[config.mk]
export PLATFORM = asap7
export DESIGN_NAME = damc_lookup_responder
export DESIGN_NICKNAME = d
export VERILOG_FILES = /design/src/rtl/damc_pkg.sv /design/src/rtl/damc_req_fifo.sv /design/src/rtl/damc_lookup_responder.sv
export SDC_FILE = /design/constraint.sdc
export NUM_CORES = 1
export LEC_CHECK = 0
export BUFFER_PORTS_ARGS = -buffer_cell BUFx2_ASAP7_75t_R
export CORE_UTILIZATION = 49
export CORNER = BC
export CTS_CLUSTER_SIZE = 10
export DETAILED_ROUTE_END_ITERATION = 8
export PLACE_DENSITY = 0.7
export SETUP_SLACK_MARGIN = 50.0
export SYNTH_ARGS = -nofsm -noshare
export SYNTH_HDL_FRONTEND = slang
export SYNTH_SLANG_ARGS = --single-unit
[constraint.sdc]
# times in ps, capacitances in fF
create_clock -name iClk -period 340 [get_ports iClk]
set_input_delay 51 -clock iClk [delete_from_list [all_inputs] [get_ports iClk]]
set_output_delay 51 -clock iClk [all_outputs]
set_load 5 [all_outputs]
[src/rtl/damc_pkg.sv]
// Shared constants and encodings for the DAMC lookup responder.
// Port constants, registration status codes and FSM states.
package damc_pkg;

    localparam logic [4:0] DAMC_PORT_INVALID = 5'h0;
    localparam logic [4:0] DAMC_PORT_UNREACH = 5'h1F;

    typedef enum logic [1:0] {
        REG_NEW     = 2'd0,
        REG_UPD     = 2'd1,
        REG_FULL    = 2'd2,
        REG_ILLEGAL = 2'd3
    } reg_status_e;

    typedef enum logic [2:0] {
        S_IDLE     = 3'd0,
        S_LK_SCAN  = 3'd1,
        S_LK_RSP   = 3'd2,
        S_RG_SCAN  = 3'd3,
        S_RG_WRITE = 3'd4
    } state_e;

    function automatic logic port_legal(input logic [4:0] p);
        return (p != DAMC_PORT_INVALID) && (p != DAMC_PORT_UNREACH);
    endfunction

endpackage

[src/rtl/damc_req_fifo.sv]
// Synchronous FIFO holding pending lookup addresses.
// A push into a full FIFO is accepted only when a pop happens in the same cycle.
module damc_req_fifo #(
    parameter int WIDTH = 16,
    parameter int DEPTH = 4
) (
    input  logic             clk,
    input  logic             rst_n,
    input  logic             push,
    input  logic             pop,
    input  logic [WIDTH-1:0] wdata,
    output logic [WIDTH-1:0] rdata,
    output logic             full,
    output logic             empty
);

    localparam int AW = $clog2(DEPTH);

    logic [WIDTH-1:0] mem [DEPTH];
    logic [AW:0]      wr_ptr;
    logic [AW:0]      rd_ptr;
    logic             do_push;
    logic             do_pop;

    assign empty   = (wr_ptr == rd_ptr);
    assign full    = (wr_ptr[AW] != rd_ptr[AW]) &&
                     (wr_ptr[AW-1:0] == rd_ptr[AW-1:0]);
    assign do_pop  = pop && !empty;
    assign do_push = push && (!full || do_pop);
    assign rdata   = mem[rd_ptr[AW-1:0]];

    always_ff @(posedge clk or negedge rst_n) begin
        if (!rst_n) begin
            wr_ptr <= '0;
            rd_ptr <= '0;
        end else begin
            if (do_push) wr_ptr <= wr_ptr + 1'b1;
            if (do_pop)  rd_ptr <= rd_ptr + 1'b1;
        end
    end

    always_ff @(posedge clk) begin
        if (do_push) mem[wr_ptr[AW-1:0]] <= wdata;
    end

endmodule

[src/rtl/damc_lookup_responder.sv]
// DAMC lookup responder: address->port table, queued sequential lookups.
// Optional one-entry hit cache enabled by defining DAMC_HIT_CACHE_EN.
import damc_pkg::*;

module damc_lookup_responder #(
    parameter int DEPTH  = 16,
    parameter int IDX_W  = 4,
    parameter int QDEPTH = 4
) (
    input  logic        iClk,
    input  logic        iResetN,
    input  logic        DRC_DAMC_lookupValid,
    input  logic [15:0] DRC_DAMC_lookupDeviceAddr,
    output logic        DRC_DAMC_lookupRspValid,
    output logic [4:0]  DRC_DAMC_lookupRspPortID,
    input  logic        DAMC_regValid,
    output logic        DAMC_regReady,
    input  logic [15:0] DAMC_regAddr,
    input  logic [4:0]  DAMC_regPort,
    output logic        DAMC_regDone,
    output logic [1:0]  DAMC_regStatus,
    output logic        DAMC_lookupOverflow,
    input  logic        DAMC_clrOverflow
);

    state_e           state;
    logic [IDX_W-1:0] idx;
    logic [15:0]      lk_addr;
    logic [15:0]      rg_addr;
    logic [4:0]       rg_port;
    logic             rg_illegal;
    logic             mt_found;
    logic             fr_found;
    logic [IDX_W-1:0] mt_idx;
    logic [IDX_W-1:0] fr_idx;

    logic             tbl_valid [DEPTH];
    logic [15:0]      tbl_addr  [DEPTH];
    logic [4:0]       tbl_port  [DEPTH];

    logic             q_pop;
    logic             q_full;
    logic             q_empty;
    logic [15:0]      q_head;
    logic             drop;
    logic             last;
    logic             cur_hit;
    logic             cur_match;
    logic             cur_free;

`ifdef DAMC_HIT_CACHE_EN
    logic             cache_valid;
    logic [15:0]      cache_addr;
    logic [4:0]       cache_port;
    logic             cache_hit;

    assign cache_hit = cache_valid && (cache_addr == q_head);
`endif

    damc_req_fifo #(
        .WIDTH (16),
        .DEPTH (QDEPTH)
    ) u_fifo (
        .clk   (iClk),
        .rst_n (iResetN),
        .push  (DRC_DAMC_lookupValid),
        .pop   (q_pop),
        .wdata (DRC_DAMC_lookupDeviceAddr),
        .rdata (q_head),
        .full  (q_full),
        .empty (q_empty)
    );

    assign q_pop         = (state == S_IDLE) && !q_empty;
    assign drop          = DRC_DAMC_lookupValid && q_full && !q_pop;
    assign DAMC_regReady = (state == S_IDLE) && q_empty;

    assign last      = (idx == IDX_W'(DEPTH - 1));
    assign cur_hit   = tbl_valid[idx] && (tbl_addr[idx] == lk_addr);
    assign cur_match = tbl_valid[idx] && (tbl_addr[idx] == rg_addr);
    assign cur_free  = !tbl_valid[idx];

    always_ff @(posedge iClk or negedge iResetN) begin
        if (!iResetN) begin
            state                    <= S_IDLE;
            idx                      <= '0;
            lk_addr                  <= '0;
            rg_addr                  <= '0;
            rg_port                  <= '0;
            rg_illegal               <= 1'b0;
            mt_found                 <= 1'b0;
            fr_found                 <= 1'b0;
            mt_idx                   <= '0;
            fr_idx                   <= '0;
            DRC_DAMC_lookupRspValid  <= 1'b0;
            DRC_DAMC_lookupRspPortID <= '0;
            DAMC_regDone             <= 1'b0;
            DAMC_regStatus           <= REG_NEW;
            DAMC_lookupOverflow      <= 1'b0;
            for (int i = 0; i < DEPTH; i++) begin
                tbl_valid[i] <= 1'b0;
                tbl_addr[i]  <= '0;
                tbl_port[i]  <= '0;
            end
`ifdef DAMC_HIT_CACHE_EN
            cache_valid <= 1'b0;
            cache_addr  <= '0;
            cache_port  <= '0;
`endif
        end else begin
            DRC_DAMC_lookupRspValid <= 1'b0;
            DAMC_regDone            <= 1'b0;

            // A new drop wins over a same-cycle clear
            if (drop)
                DAMC_lookupOverflow <= 1'b1;
            else if (DAMC_clrOverflow)
                DAMC_lookupOverflow <= 1'b0;

            unique case (state)
                S_IDLE: begin
                    if (!q_empty) begin
                        lk_addr <= q_head;
                        idx     <= '0;
                        state   <= S_LK_SCAN;
`ifdef DAMC_HIT_CACHE_EN
                        if (cache_hit) begin
                            DRC_DAMC_lookupRspPortID <= cache_port;
                            DRC_DAMC_lookupRspValid  <= 1'b1;
                            state                    <= S_LK_RSP;
                        end
`endif
                    end else if (DAMC_regValid) begin
                        rg_addr  <= DAMC_regAddr;
                        rg_port  <= DAMC_regPort;
                        idx      <= '0;
                        mt_found <= 1'b0;
                        fr_found <= 1'b0;
                        if (port_legal(DAMC_regPort)) begin
                            rg_illegal <= 1'b0;
                            state      <= S_RG_SCAN;
                        end else begin
                            rg_illegal <= 1'b1;
                            state      <= S_RG_WRITE;
                        end
                    end
                end

                S_LK_SCAN: begin
                    if (cur_hit) begin
                        DRC_DAMC_lookupRspPortID <= tbl_port[idx];
                        DRC_DAMC_lookupRspValid  <= 1'b1;
                        state                    <= S_LK_RSP;
`ifdef DAMC_HIT_CACHE_EN
                        cache_valid <= 1'b1;
                        cache_addr  <= lk_addr;
                        cache_port  <= tbl_port[idx];
`endif
                    end else if (last) begin
                        DRC_DAMC_lookupRspPortID <= DAMC_PORT_UNREACH;
                        DRC_DAMC_lookupRspValid  <= 1'b1;
                        state                    <= S_LK_RSP;
                    end else begin
                        idx <= idx + 1'b1;
                    end
                end

                S_LK_RSP: begin
                    state <= S_IDLE;
                end

                S_RG_SCAN: begin
                    if (cur_match && !mt_found) begin
                        mt_found <= 1'b1;
                        mt_idx   <= idx;
                    end
                    if (cur_free && !fr_found) begin
                        fr_found <= 1'b1;
                        fr_idx   <= idx;
                    end
                    if (last)
                        state <= S_RG_WRITE;
                    else
                        idx <= idx + 1'b1;
                end

                S_RG_WRITE: begin
                    DAMC_regDone <= 1'b1;
                    state        <= S_IDLE;
                    if (rg_illegal) begin
                        DAMC_regStatus <= REG_ILLEGAL;
                    end else if (mt_found) begin
                        tbl_port[mt_idx] <= rg_port;
                        DAMC_regStatus   <= REG_UPD;
`ifdef DAMC_HIT_CACHE_EN
                        cache_valid <= 1'b0;
`endif
                    end else if (fr_found) begin
                        tbl_valid[fr_idx] <= 1'b1;
                        tbl_addr[fr_idx]  <= rg_addr;
                        tbl_port[fr_idx]  <= rg_port;
                        DAMC_regStatus    <= REG_NEW;
`ifdef DAMC_HIT_CACHE_EN
                        cache_valid <= 1'b0;
`endif
                    end else begin
                        DAMC_regStatus <= REG_FULL;
                    end
                end

                default: begin
                    state <= S_IDLE;
                end
            endcase
        end
    end

endmodule

==> summary.md, run 1 <==
| Metric | Value |
|---|---|
| Status | `finished, violations left` |
| Violated checks | `negative setup slack` |
| Mapped Cells | `2594` |
| Nets@finish | `3222` |
| Maximum vdd drop | `between 8 and 9 mV` |
| Clock Path Buffers | `3` |
| First-pass GRT wire length | `13500 µm` |
| PortBufs | `52` |
| Pre-antenna DRT Iters | `4` |
| Worst hold path type | `input port to async pin` |
| Post-synthesis xor/xnor area fraction | `0.816%` |
| Simple-gate share of the synthesized area | `between 20% and 30%` |
| Number of DRC markers in iteration 0 | `~660` |
| Fraction of layout cells with a size suffix above 1 | `32.9%` |
| Worst-skew pair later-pin latency | `roughly 83 ps` |
| Largest net degree at the start of global routing | `89` |
| Hold Vio Cnt, Final | `0` |
| DRT antenna net count | `0` |
| Worst Max-Slew Pin Slew | `214 ps` |
| Slew headroom | `33.0%` |
| Via density per instance | `just under 8` |
| Number of synthesized register bits | `between 400 and 500` |
| Routability cong. | `0.630` |
| Reg2reg setup slack | `-9 ps` |
| Setup TNS | `-66.1 ps` |
| Tcrit/Tclk final | `103%` |
| Clock transition at path regs | `9 ps` |
| Clk root buf | `BUFx8` |
| Compound-Gate Fraction of Synth Area | `23.7%` |
| PwrDens | `between 20000 and 25000 nW/µm²` |
| Final HPWL DP | `6100 µm` |
| Ant diodes | `0` |
| Worst path required time | `400 ps` |
| Area of the die | `approximately 880 µm²` |
| Fin util | `57.8%` |
| Final Critical Period | `about 350 ps` |
| LEAKAGE | `240 nW` |
| Worst Hold Slack | `1.27 ps` |
| Core Area | `751 µm²` |
| Fin. max-slew vios | `0` |
| Total CTS buffers | `54` |
| Largest family of logic cells by synthesized area | `compound AO/OA/AOI/OAI gates` |
| Total gr overflow | `0` |
| CTS tree | `done` |
| Post-synthesis cell area | `373 µm²` |
| Die width | `29.6 µm` |
| Worst setup SP type | `flip-flop` |
| Drc violations | `0` |
| Endpoints failing setup | `17` |
| Worst r2r path cells | `13` |
| Unrepaired setup endpoints after global routing | `yes` |
| DP Worst Slack | `-12.4 ps` |
| Worst Path Arrival | `409 ps` |
| IO Count | `53` |
| Setup Skew | `~12 ps` |
| DR WL/cell | `2.60 µm` |
| Die height | `29.6 µm` |
| Initial Util | `about half` |
| Peak Freq | `2870 MHz` |
| Vias in the first global route | `about 24000` |
| Placed Instances | `3264` |
| Total GRT Usage | `12.2%` |
| H-tree levels | `2` |
| Setup CP Type | `flip-flop to flip-flop` |
| Element type at the critical path end | `flip-flop` |
| Cell Count, Final, Fillers Out | `3446` |
| Final WS setup | `-8.82 ps` |
| Adder-Cell Fraction of Synth Area | `0%` |
| Syn-to-layout area delta | `16.2%` |
| Max_cap viols | `0` |
| Synth warn | `1` |
| Seq/Total Area, Yosys | `48.0%` |
| Syn avg cell area | `0.144 µm²` |
| Clock sink count | `~490` |
| Vias post-DR | `26700` |
| # rows | `101` |
| WL final | `8950 µm` |
| Crit path max fanout | `6` |
| Yosys cell types | `39` |
==> flip-flops by register name, summed over array words and instances, names as in the netlist, 4 cells and up <==
register                  cells
tbl_addr                    256
tbl_port                     80
u_fifo.mem                   64
lk_addr                      16
rg_addr                      16
tbl_valid                    16
DRC_DAMC_lookupRspPortID      5
rg_port                       5
fr_idx                        4
idx                           4
mt_idx                        4
==> cells in the final DEF (no fill, tap or decap), drive strengths merged, types with 115 or more instances in the layout <==
cell type,netlist,routed
OA211,115,115
BUF,210,384
AND2,194,194
AOI21,195,195
AO21,146,146
OA21,273,273
INV,164,164
DFFASRHQN,423,423
TIEHI,1,423
NAND2,414,414
AND3,131,131
==> metal layers <==
layer / GRT usage [%] / vias to the layer above / wire length (µm)
M1: - / 9479 / -
M2: 28.9 / 15200 / 3120
M3: 26.0 / 1830 / 4590
M4: 2.86 / 182 / 1050
M5: 1.96 / 2 / 188
M6: 0 / 0 / 1
M7: 0 / - / 0
==> cell usage after synthesis, drive strengths merged <==
master / instances / area share [%]
AND2: 194 / 4.5
AND3: 131 / 3.1
AND4: 10 / 0.27
AND5: 5 / 0.16
AO21: 146 / 3.4
AO22: 32 / 1.1
AO221: 1 / 0.039
AO32: 7 / 0.22
AO33: 10 / 0.39
AOI21: 195 / 6.1
AOI211: 3 / 0.14
AOI22: 10 / 0.39
AOI221: 2 / 0.11
BUF: 210 / 4.2
DFFASRHQN: 423 / 43
DFFHQN: 64 / 5.0
INV: 164 / 1.9
NAND2: 414 / 9.7
NAND3: 2 / 0.086
NOR2: 34 / 0.81
NOR3: 4 / 0.17
OA21: 273 / 7.5
OA211: 115 / 3.6
OA222: 1 / 0.047
OA31: 1 / 0.059
OAI21: 17 / 0.53
OAI22: 2 / 0.078
OR2: 23 / 0.54
OR3: 59 / 1.4
OR4: 16 / 0.44
OR5: 6 / 0.19
TIEHI: 1 / 0.012
XNOR2: 15 / 0.64
XOR2: 4 / 0.17
==> power breakdown <==
part           switching, W  internal, W  leakage [nW]
Sequential         0.000520      0.00241          52.8
Clock              0.000912      0.00151          18.4
Combinational       0.00214      0.00223           169
Total               0.00357      0.00614           240
==> final timing paths <==
path                                  from            end
max                                 idx[0]       state[1]
min                                iResetN  tbl_addr[152]
max reg2reg                         idx[0]       state[1]
min reg2reg                  tbl_valid[14]  tbl_valid[14]
max in group asynchronous          iResetN    tbl_port[6]
min in group iClk          DAMC_regAddr[4]     rg_addr[4]
==> through the flow <==
stage | total power [W] | instance area [µm²]
after global placement | 0.00700 | 403
final | 0.00971 | 434
after floorplan | 0.00637 | 393
after global routing | 0.00998 | 434
after CTS | 0.00962 | 432
after detailed placement | 0.00705 | 403
==> cell families after synthesis <==
| group | count (synthesis) |
|---|---|
| compound gates | 815 |
| xor+xnor | 19 |
| buf+inv | 374 |
| flops | 487 |
| other cells | 1 |
| simple gates | 898 |
==> timing repair <==
action | CTS | global route
gates resized for setup | 47 | 26
endpoints found under the setup margin | 144 | 99
setup buffers | 14 | 7
hold endpoints to repair | 119 | 0
pin swaps | 9 | 19
cloned | 3 | 1
hold buffers | 88 | 0
==> worst max-delay path, cell delays in order, from the launching register on <==
cell and delay [ps]:
DFFASRHQNx1 45, BUFx3 21, BUFx12f 16, BUFx6f 16, OR2x2 15, OA211x2 26, AOI21x1 9, AND3x1 21
AO21x2 18, OA222x2 28, AND5x2 33, AND5x2 32, OA31x2 28, OA21x2 15
==> area by class of cell <==
cell class                 count  area, µm²
tap                          253       7.38
inverter                     164       7.23
tie                          423       18.5
clock buffer                  67       17.9
sequential                   487        179
fill                        3667        317
multi-input combinational   1733        173
clock inverter                 2       1.11
timing repair buffer         317       29.2
(Power assumes the default switching activity.)
==> run 2: changes to the inputs <==
--- a/config.mk
+++ b/config.mk
@@ -12,6 +12,9 @@
 export DETAILED_ROUTE_END_ITERATION = 8
 export PLACE_DENSITY = 0.7
 export SETUP_SLACK_MARGIN = 50.0
+export SKIP_LAST_GASP = 1
 export SYNTH_ARGS = -nofsm -noshare
 export SYNTH_HDL_FRONTEND = slang
+export SYNTH_HIERARCHICAL = 1
+export SYNTH_MINIMUM_KEEP_SIZE = 0
 export SYNTH_SLANG_ARGS = --single-unit
==> run 2 against run 1 <==
The run still ends with negative setup slack unresolved; sequential power shrank 23%; clock-buffer cell count is the same; global-route usage grew 0.47 points; clock power is essentially flat; first-iteration DRC count grew 18%; maximum frequency shrank 3.9%; sequential share of layout area shrank 0.88 points; critical path type unchanged; largest cell class is now multi-input combinational cells; highest routed layer is now M5.
==> summary.md, run 2 <==
| Metric | Value |
|---|---|
| Vias post-DR | `28700 (+7.6%)` |
| Clock sink count | `487 (unchanged)` |
| Setup Skew | `14.8 ps (+3.34 ps)` |
| Worst path required time | `404 ps (+4 ps)` |
| Vias in the first global route | `25200 (+6.6%)` |
| Count leader, synth | `DFFASRHQNx1` |
| Top layer used by detailed routing | `M5` |
| Hold Vio Cnt, Final | `0 (unchanged)` |
| Cell Count, Final, Fillers Out | `3602 (+4.5%)` |
| Worst path cell trace | `BUFx6f -> BUFx6f -> NAND2x1 -> OA211x2 -> OR3x1 -> BUFx3 -> NAND2x1 -> AO221x1 -> OR5x1 -> OR5x1 -> OR3x2 -> BUFx6f -> NAND2x2 -> BUFx6f -> OAI22x1` |
| Top-area cell type share of the netlist area | `41.3% (-1.6 points)` |
| Top FF cell, synth | `DFFASRHQNx1` |
| Max stage delay on crit path | `45 ps (about the same)` |
| LEAKAGE | `239 nW (-0.42%)` |
| Worst setup SP type | `flip-flop` |
| Die height | `30.1 µm (+1.8%)` |
| Total GRT Usage | `12.7% (+0.47 points)` |
| Clock transition at path regs | `9 ps (about the same)` |
| Status | `finished, violations left` |
| Maximum vdd drop | `10.1 mV (+12%)` |
| Clock Path Buffers | `3 (unchanged)` |
| WL M2 | `3400 µm (+9.0%)` |
| DR WL/cell | `2.69 µm (+3.5%)` |
| Unrepaired setup endpoints after global routing | `yes` |
| Crit path max fanout | `17 (+11)` |
| Worst hold path type | `input port to async pin` |
| Via density per instance | `7.96 (+3.0%)` |
| Final WS setup | `-23.0 ps (-14.2 ps)` |
| Area of the die | `908 µm² (+3.6%)` |
| Fin util | `56.7% (-1.0 points)` |
| H-tree levels | `2 (unchanged)` |
| Routability cong. | `0.617 (-2.0%)` |
| Post-synthesis cell area | `388 µm² (+3.9%)` |
| Drc violations | `0 (unchanged)` |
| Slew headroom | `34.1% (+1.1 points)` |
| Initial Util | `49.7% (about the same)` |
| Core Area | `781 µm² (+4.0%)` |
| IO Count | `53 (unchanged)` |
| Seq/Total Area, Yosys | `46.2% (-1.8 points)` |
| Max_cap viols | `0 (unchanged)` |
| Endpoints failing setup | `15 (-2)` |
| Die width | `30.1 µm (+1.8%)` |
| Pre-antenna DRT Iters | `4 (unchanged)` |
| Routed wl M3 | `5000 µm (+8.8%)` |
| Post-synthesis async set-or-reset flop share | `86.9% (unchanged)` |
| Most flops, register | `tbl_addr` |
| Ant diodes | `0 (unchanged)` |
| Element type at the critical path end | `flip-flop` |
| Fraction of layout cells with a size suffix above 1 | `28.1% (-4.7 points)` |
| First-pass GRT wire length | `14500 µm (+7.4%)` |
| Worst Max-Slew Pin Slew | `211 ps (-3.58 ps)` |
| Total gr overflow | `0 (unchanged)` |
| Yosys top cell by area | `DFFASRHQNx1` |
| WL final | `9680 µm (+8.2%)` |
| Placed Instances | `3438 (+5.3%)` |
| PortBufs | `52 (unchanged)` |
| DRT antenna net count | `0 (unchanged)` |
| Worst path most repeated cell | `BUFx6f` |
| Tcrit/Tclk final | `107% (+4.2 points)` |
| Syn avg cell area | `0.140 µm² (-2.5%)` |
| PwrDens | `20400 nW/µm² (-8.9%)` |
| Worst-skew pair later-pin latency | `82 ps (about the same)` |
| Synth top area cells | `DFFASRHQNx1 41%, NAND2x1 9.0%, AOI21x1 6.2%, OA21x2 5.2%, AND3x1 4.8%` |
| Synth warn | `33 (+32)` |
| Largest register FFs | `256 (unchanged)` |
| Final HPWL DP | `6710 µm (+10%)` |
| Syn-to-layout area delta | `14.3%` |
| Nets@finish | `3372 (+4.7%)` |
| Synth top cells by count | `423 x DFFASRHQNx1, 399 x NAND2x1, 229 x INVx1` |
| Critical path's slowest cell | `DFFASRHQNx1` |
| Setup CP Type | `flip-flop to flip-flop` |
| DR WL M4 | `1130 µm (+7.3%)` |
| Clk root buf | `BUFx8` |
| Total CTS buffers | `54 (unchanged)` |
| Number of synthesized register bits | `487 (unchanged)` |
| Fin. max-slew vios | `0 (unchanged)` |
| Fill cells | `3874 (+5.6%)` |
| Violated checks | `negative setup slack` |
| Yosys cell types | `43 (+10%)` |
| Peak Freq | `2750 MHz (-3.9%)` |
| # rows | `103 (+2.0%)` |
| Worst Path Arrival | `427 ps (+19 ps)` |
| Final Critical Period | `363 ps (+14.2 ps)` |
| Commonest non-fill, non-tap cells in the layout | `423 x DFFASRHQNx1, 423 x TIEHIx1, 399 x NAND2x1` |
| Number of DRC markers in iteration 0 | `774 (+18%)` |
| Mapped Cells | `2764 (+6.6%)` |
| CTS tree | `done` |
| Largest net degree at the start of global routing | `79 (-11%)` |
[run 2: changes by cell type after synthesis, sizes merged, moves of 21 or more]
cell,previous run,this run
AO21,146,167
OA211,115,146
NOR2,34,97
BUF,210,236
AO22,32,4
INV,164,231
AND3,131,214
OA21,273,199
AND2,194,108
[run 2: cell type report]
class | count | area, µm² | area share (%)
multi-input combinational | 1808 | 180 | 40.5
clock buffer | 67 | 17.7 | 3.99
inverter | 231 | 10.2 | 2.29
tap | 258 | 7.52 | 1.70
sequential | 487 | 179 | 40.4
clock inverter | 3 | 1.25 | 0.283
tie | 423 | 18.5 | 4.18
timing repair buffer | 325 | 29.3 | 6.61
[run 2: layer usage]
layer,up-vias,GRT usage (%)
M2,16400,30.5
M4,140,2.63
M3,2082,27.1
M6,0,0
M5,0,1.62
M7,-,0
M1,10000,-
[run 2: cell families (layout without fill, tap and decap cells)]
group                     count (synthesis)  after routing  synth area share, %
xor gates and xnor gates                 18             18                0.756
other                                     2            423               0.0226
buffers and inverters                   467            626                 7.52
and+or+nand+nor                         973            973                 22.5
DFF                                     487            487                 46.2
AOI/OAI and AO/OA                       817            817                 23.1
[run 2: through the flow]
step	power (W)	TNS, ps	area, µm²	hold WS [ps]	worst slack (ps)
2_1_floorplan	0.00573	0	407	34.1	11.4
3_3_place_gp	0.00645	-49.1	417	37.2	-8.31
3_5_place_dp	0.00649	-80.3	417	37.2	-10.1
4_1_cts	0.00897	-68.8	442	0.119	-13.1
5_1_grt	0.00928	-221	443	3.65	-25.6
6_report	0.00904	-175	443	5.85	-23.0
[run 2: path summary, 6_finish.rpt]
path,start,slack [ps],endpoint,cells after the start
setup / recovery,idx[1],-23,idx[2],15
hold / removal,iResetN,6,tbl_addr[39],3
setup reg to reg,idx[1],-23,idx[2],15
hold reg to reg,tbl_valid[8],38,tbl_valid[8],1
max in group asynchronous,iResetN,262,tbl_port[35],3
min in group iClk,DRC_DAMC_lookupDeviceAddr[6],7,u_fifo/mem[0][6],4
[run 2: worst max-delay path, delay by kind of cell (launching register included)]
kind	cells	cell delay, ps
and+or+nand+nor	7	144
buffers and inverters	5	92
AOI/OAI and AO/OA	3	51
DFF	1	45
[run 2: what timing repair did]
action | 4_1_cts | 5_1_grt
resized for setup | 8 | 6
pin swaps | 1 | 1
endpoints found under the setup margin | 88 | 35
setup buffers | 4 | 7
hold buffers | 83 | 0
hold endpoints to repair | 120 | 0
[run 2: where the power goes]
group	leakage, nW	switching (W)	total, W	internal, W
registers	52.9	0.000360	0.00225	0.00189
clock network	18.3	0.000926	0.00242	0.00149
logic	168	0.00233	0.00438	0.00205
==> run 3: changes to the inputs <==
--- a/config.mk
+++ b/config.mk
@@ -10,7 +10,8 @@
 export CORNER = BC
 export CTS_CLUSTER_SIZE = 10
 export DETAILED_ROUTE_END_ITERATION = 8
-export PLACE_DENSITY = 0.7
+export PLACE_DENSITY = 0.67
+export RECOVER_POWER = 25
 export SETUP_SLACK_MARGIN = 50.0
 export SKIP_LAST_GASP = 1
 export SYNTH_ARGS = -nofsm -noshare
==> constraint.sdc (replaced) <==
# times in ps, capacitances in fF
create_clock -name iClk -period 390 [get_ports iClk]
set_input_delay 58.5 -clock iClk [delete_from_list [all_inputs] [get_ports iClk]]
set_output_delay 58.5 -clock iClk [all_outputs]
set_load 5 [all_outputs]
==> run 3 against run 2 <==
The flow now finishes without violations; register-to-register slack improved by 56 ps; sequential power decreased by 13%; highest routed layer is now M6; power shrank 13%; worst setup slack improved by 56 ps; combinational power decreased by 13%; worst hold slack got worse by 0.29 ps; non-clock buffer count decreased by 86; core utilization fell by 0.60 points; design area decreased by 1.0%; first-iteration DRC count shrank 17%; clock-buffer cell count unchanged.
==> summary.md, run 3 (synthesized netlist as in run 2, its figures left out) <==
| Metric | Value |
|---|---|
| Status | `finished, final reports clean` |
| PwrDens | `17900 nW/µm² (-12%)` |
| Reg2reg setup slack | `33 ps (+56 ps)` |
| Worst path required time | `454 ps (+49 ps)` |
| WL M2 | `3450 µm (+1.6%)` |
| Top layer used by detailed routing | `M6` |
| Tcrit/Tclk final | `91.4% (-15 points)` |
| Routed wl M3 | `4930 µm (-1.4%)` |
| Setup Skew | `11.7 ps (-3.13 ps)` |
| Slew headroom | `3.22% (-31 points)` |
| Worst r2r path cells | `13 (-2)` |
| DR WL/cell | `2.79 µm (+3.7%)` |
| Core Area | `781 µm² (unchanged)` |
| Commonest non-fill, non-tap cells in the layout | `423 x DFFASRHQNx1, 423 x TIEHIx1, 388 x NAND2x1` |
| Fraction of layout cells with a size suffix above 1 | `26.6% (-1.5 points)` |
| Fin. max-slew vios | `0 (unchanged)` |
| Clock Path Buffers | `3 (unchanged)` |
| Final Critical Period | `357 ps (-6.36 ps)` |
| Setup CP Type | `flip-flop to flip-flop` |
| IO Count | `53 (unchanged)` |
| Reg-to-Reg End | `mt_idx[3]` |
| Placed Instances | `3342 (-2.8%)` |
| DR WL M4 | `1140 µm (+0.88%)` |
| Hold Startpoint | `DRC_DAMC_lookupDeviceAddr[8]` |
| Die width | `30.1 µm (unchanged)` |
| H-tree levels | `2 (unchanged)` |
| Worst Hold Slack | `5.56 ps (-0.287 ps)` |
| Area of the die | `908 µm² (unchanged)` |
| Finished Cell Area | `438 µm² (-1.0%)` |
| Final HPWL DP | `6450 µm (-3.9%)` |
| DRT antenna net count | `0 (unchanged)` |
| Vias in the first global route | `25000 (-0.85%)` |
| Clock sink count | `487 (unchanged)` |
| WL final | `9810 µm (+1.3%)` |
| Number of DRC markers in iteration 0 | `639 (-17%)` |
| Peak Freq | `2800 MHz (+1.8%)` |
| Total gr overflow | `0 (unchanged)` |
| Worst Path Arrival | `420 ps (-7 ps)` |
| Hold Path End | `u_fifo/mem[0][8]` |
| Syn-to-layout area delta | `13.1%` |
| Worst Max-Slew Pin Slew | `310 ps (+98.9 ps)` |
| Fill cells | `4030 (+4.0%)` |
| Fin util | `56.2% (-0.60 points)` |
| Max_cap viols | `0 (unchanged)` |
| Setup TNS | `0 ps (+175 ps)` |
| Vias post-DR | `28300 (-1.2%)` |
| Element type at the critical path end | `flip-flop` |
| Cell Count, Final, Fillers Out | `3517 (-2.4%)` |
| Area after DPL | `407 µm² (-2.2%)` |
| RR Startpoint | `idx[0]` |
| Total GRT Usage | `12.8% (+0.15 points)` |
| LEAKAGE | `237 nW (-0.96%)` |
| # rows | `103 (unchanged)` |
| Worst hold stages | `3` |
| Crit path max fanout | `19 (+2)` |
| First-pass GRT wire length | `14600 µm (+0.75%)` |
| Most flops, register | `tbl_addr` |
| Initial Util | `49.7% (unchanged)` |
| Largest register FFs | `256 (unchanged)` |
| Storage element area | `179 µm² (unchanged)` |
| PortBufs | `52 (unchanged)` |
| Via density per instance | `8.06 (+1.2%)` |
| Unrepaired setup endpoints after global routing | `yes` |
| Clk root buf | `BUFx8` |
| Routability cong. | `0.658 (+6.6%)` |
| Nets@finish | `3288 (-2.5%)` |
| Maximum vdd drop | `7.66 mV (-24%)` |
| Die height | `30.1 µm (unchanged)` |
| Pre-antenna DRT Iters | `4 (unchanged)` |
| Total CTS buffers | `54 (unchanged)` |
| Endpoints failing setup | `0 (-15)` |
| Ant diodes | `0 (unchanged)` |
| CTS tree | `done` |
| Worst hold path type | `input port to flip-flop` |
| Hold Vio Cnt, Final | `0 (unchanged)` |
| Worst setup SP type | `flip-flop` |
| Clock transition at path regs | `10 ps (about the same)` |
| Multi-input gate area | `181 µm² (+0.60%)` |
| Largest net degree at the start of global routing | `86 (+8.9%)` |
| Worst-skew pair later-pin latency | `80 ps (-2 ps)` |
| Drc violations | `0 (unchanged)` |
[run 3: worst max-delay path: stages (launching register included)]
cell and delay (ps):
DFFASRHQNx1 42, BUFx6f 20, BUFx10 20, AND2x2 24
AO21x1 15, AO22x1 25, OR3x1 26, BUFx3 16
AND3x1 13, OR4x1 23, OR4x1 30, OR4x2 42
NAND2x1 12, OA21x2 17
[run 3: metrics by stage]
stage / total power (W) / setup slack, ps
finish: 0.00784 / 33.4
global route: 0.00804 / 33.4
CTS: 0.00775 / 43.5
detailed placement: 0.00541 / 18.2
global placement: 0.00538 / 19.1
floorplan: 0.00497 / 55.0
[run 3: power breakdown]
part | switching (W) | leakage, nW | total, W | internal [W]
sequential | 0.000304 | 52.9 | 0.00195 | 0.00165
clock | 0.000799 | 18.1 | 0.00209 | 0.00129
combinational | 0.00207 | 166 | 0.00380 | 0.00173
total | 0.00317 | 237 | 0.00784 | 0.00466
[run 3: per-layer routing]
layer  up-vias  track usage [%]
M2       16100             30.9
M1        9865                -
M4         213             2.65
M7           -                0
M5          12             2.50
M6           0            0.199
M3        2118             26.6
[run 3: final cells by class]
type                       count  area share [%]
tie                          423            4.22
multi-input combinational   1809            41.2
clock buffer                  67            4.04
inverter                     231            2.33
clock inverter                 2           0.226
timing repair inverter         1         0.00998
tap                          258            1.72
sequential                   487            40.8
timing repair buffer         239            5.41
[run 3: worst max-delay path by stage]
stage                       from        end  slack, ps
after floorplan           idx[1]     idx[1]         55
after global placement    idx[0]  mt_idx[1]         19
after global routing      idx[0]     idx[1]         33
final                     idx[0]  mt_idx[3]         33
after detailed placement  idx[1]  mt_idx[3]         18
after CTS                 idx[1]     idx[2]         44
[run 3: repair_timing]
item	4_1_cts	5_1_grt
hold endpoints to repair	89	0
endpoints found under the setup margin	17	32
resized for setup	62	4
gates cloned	14	4
setup buffers	31	4
hold buffers	53	0
pin swaps	30	11
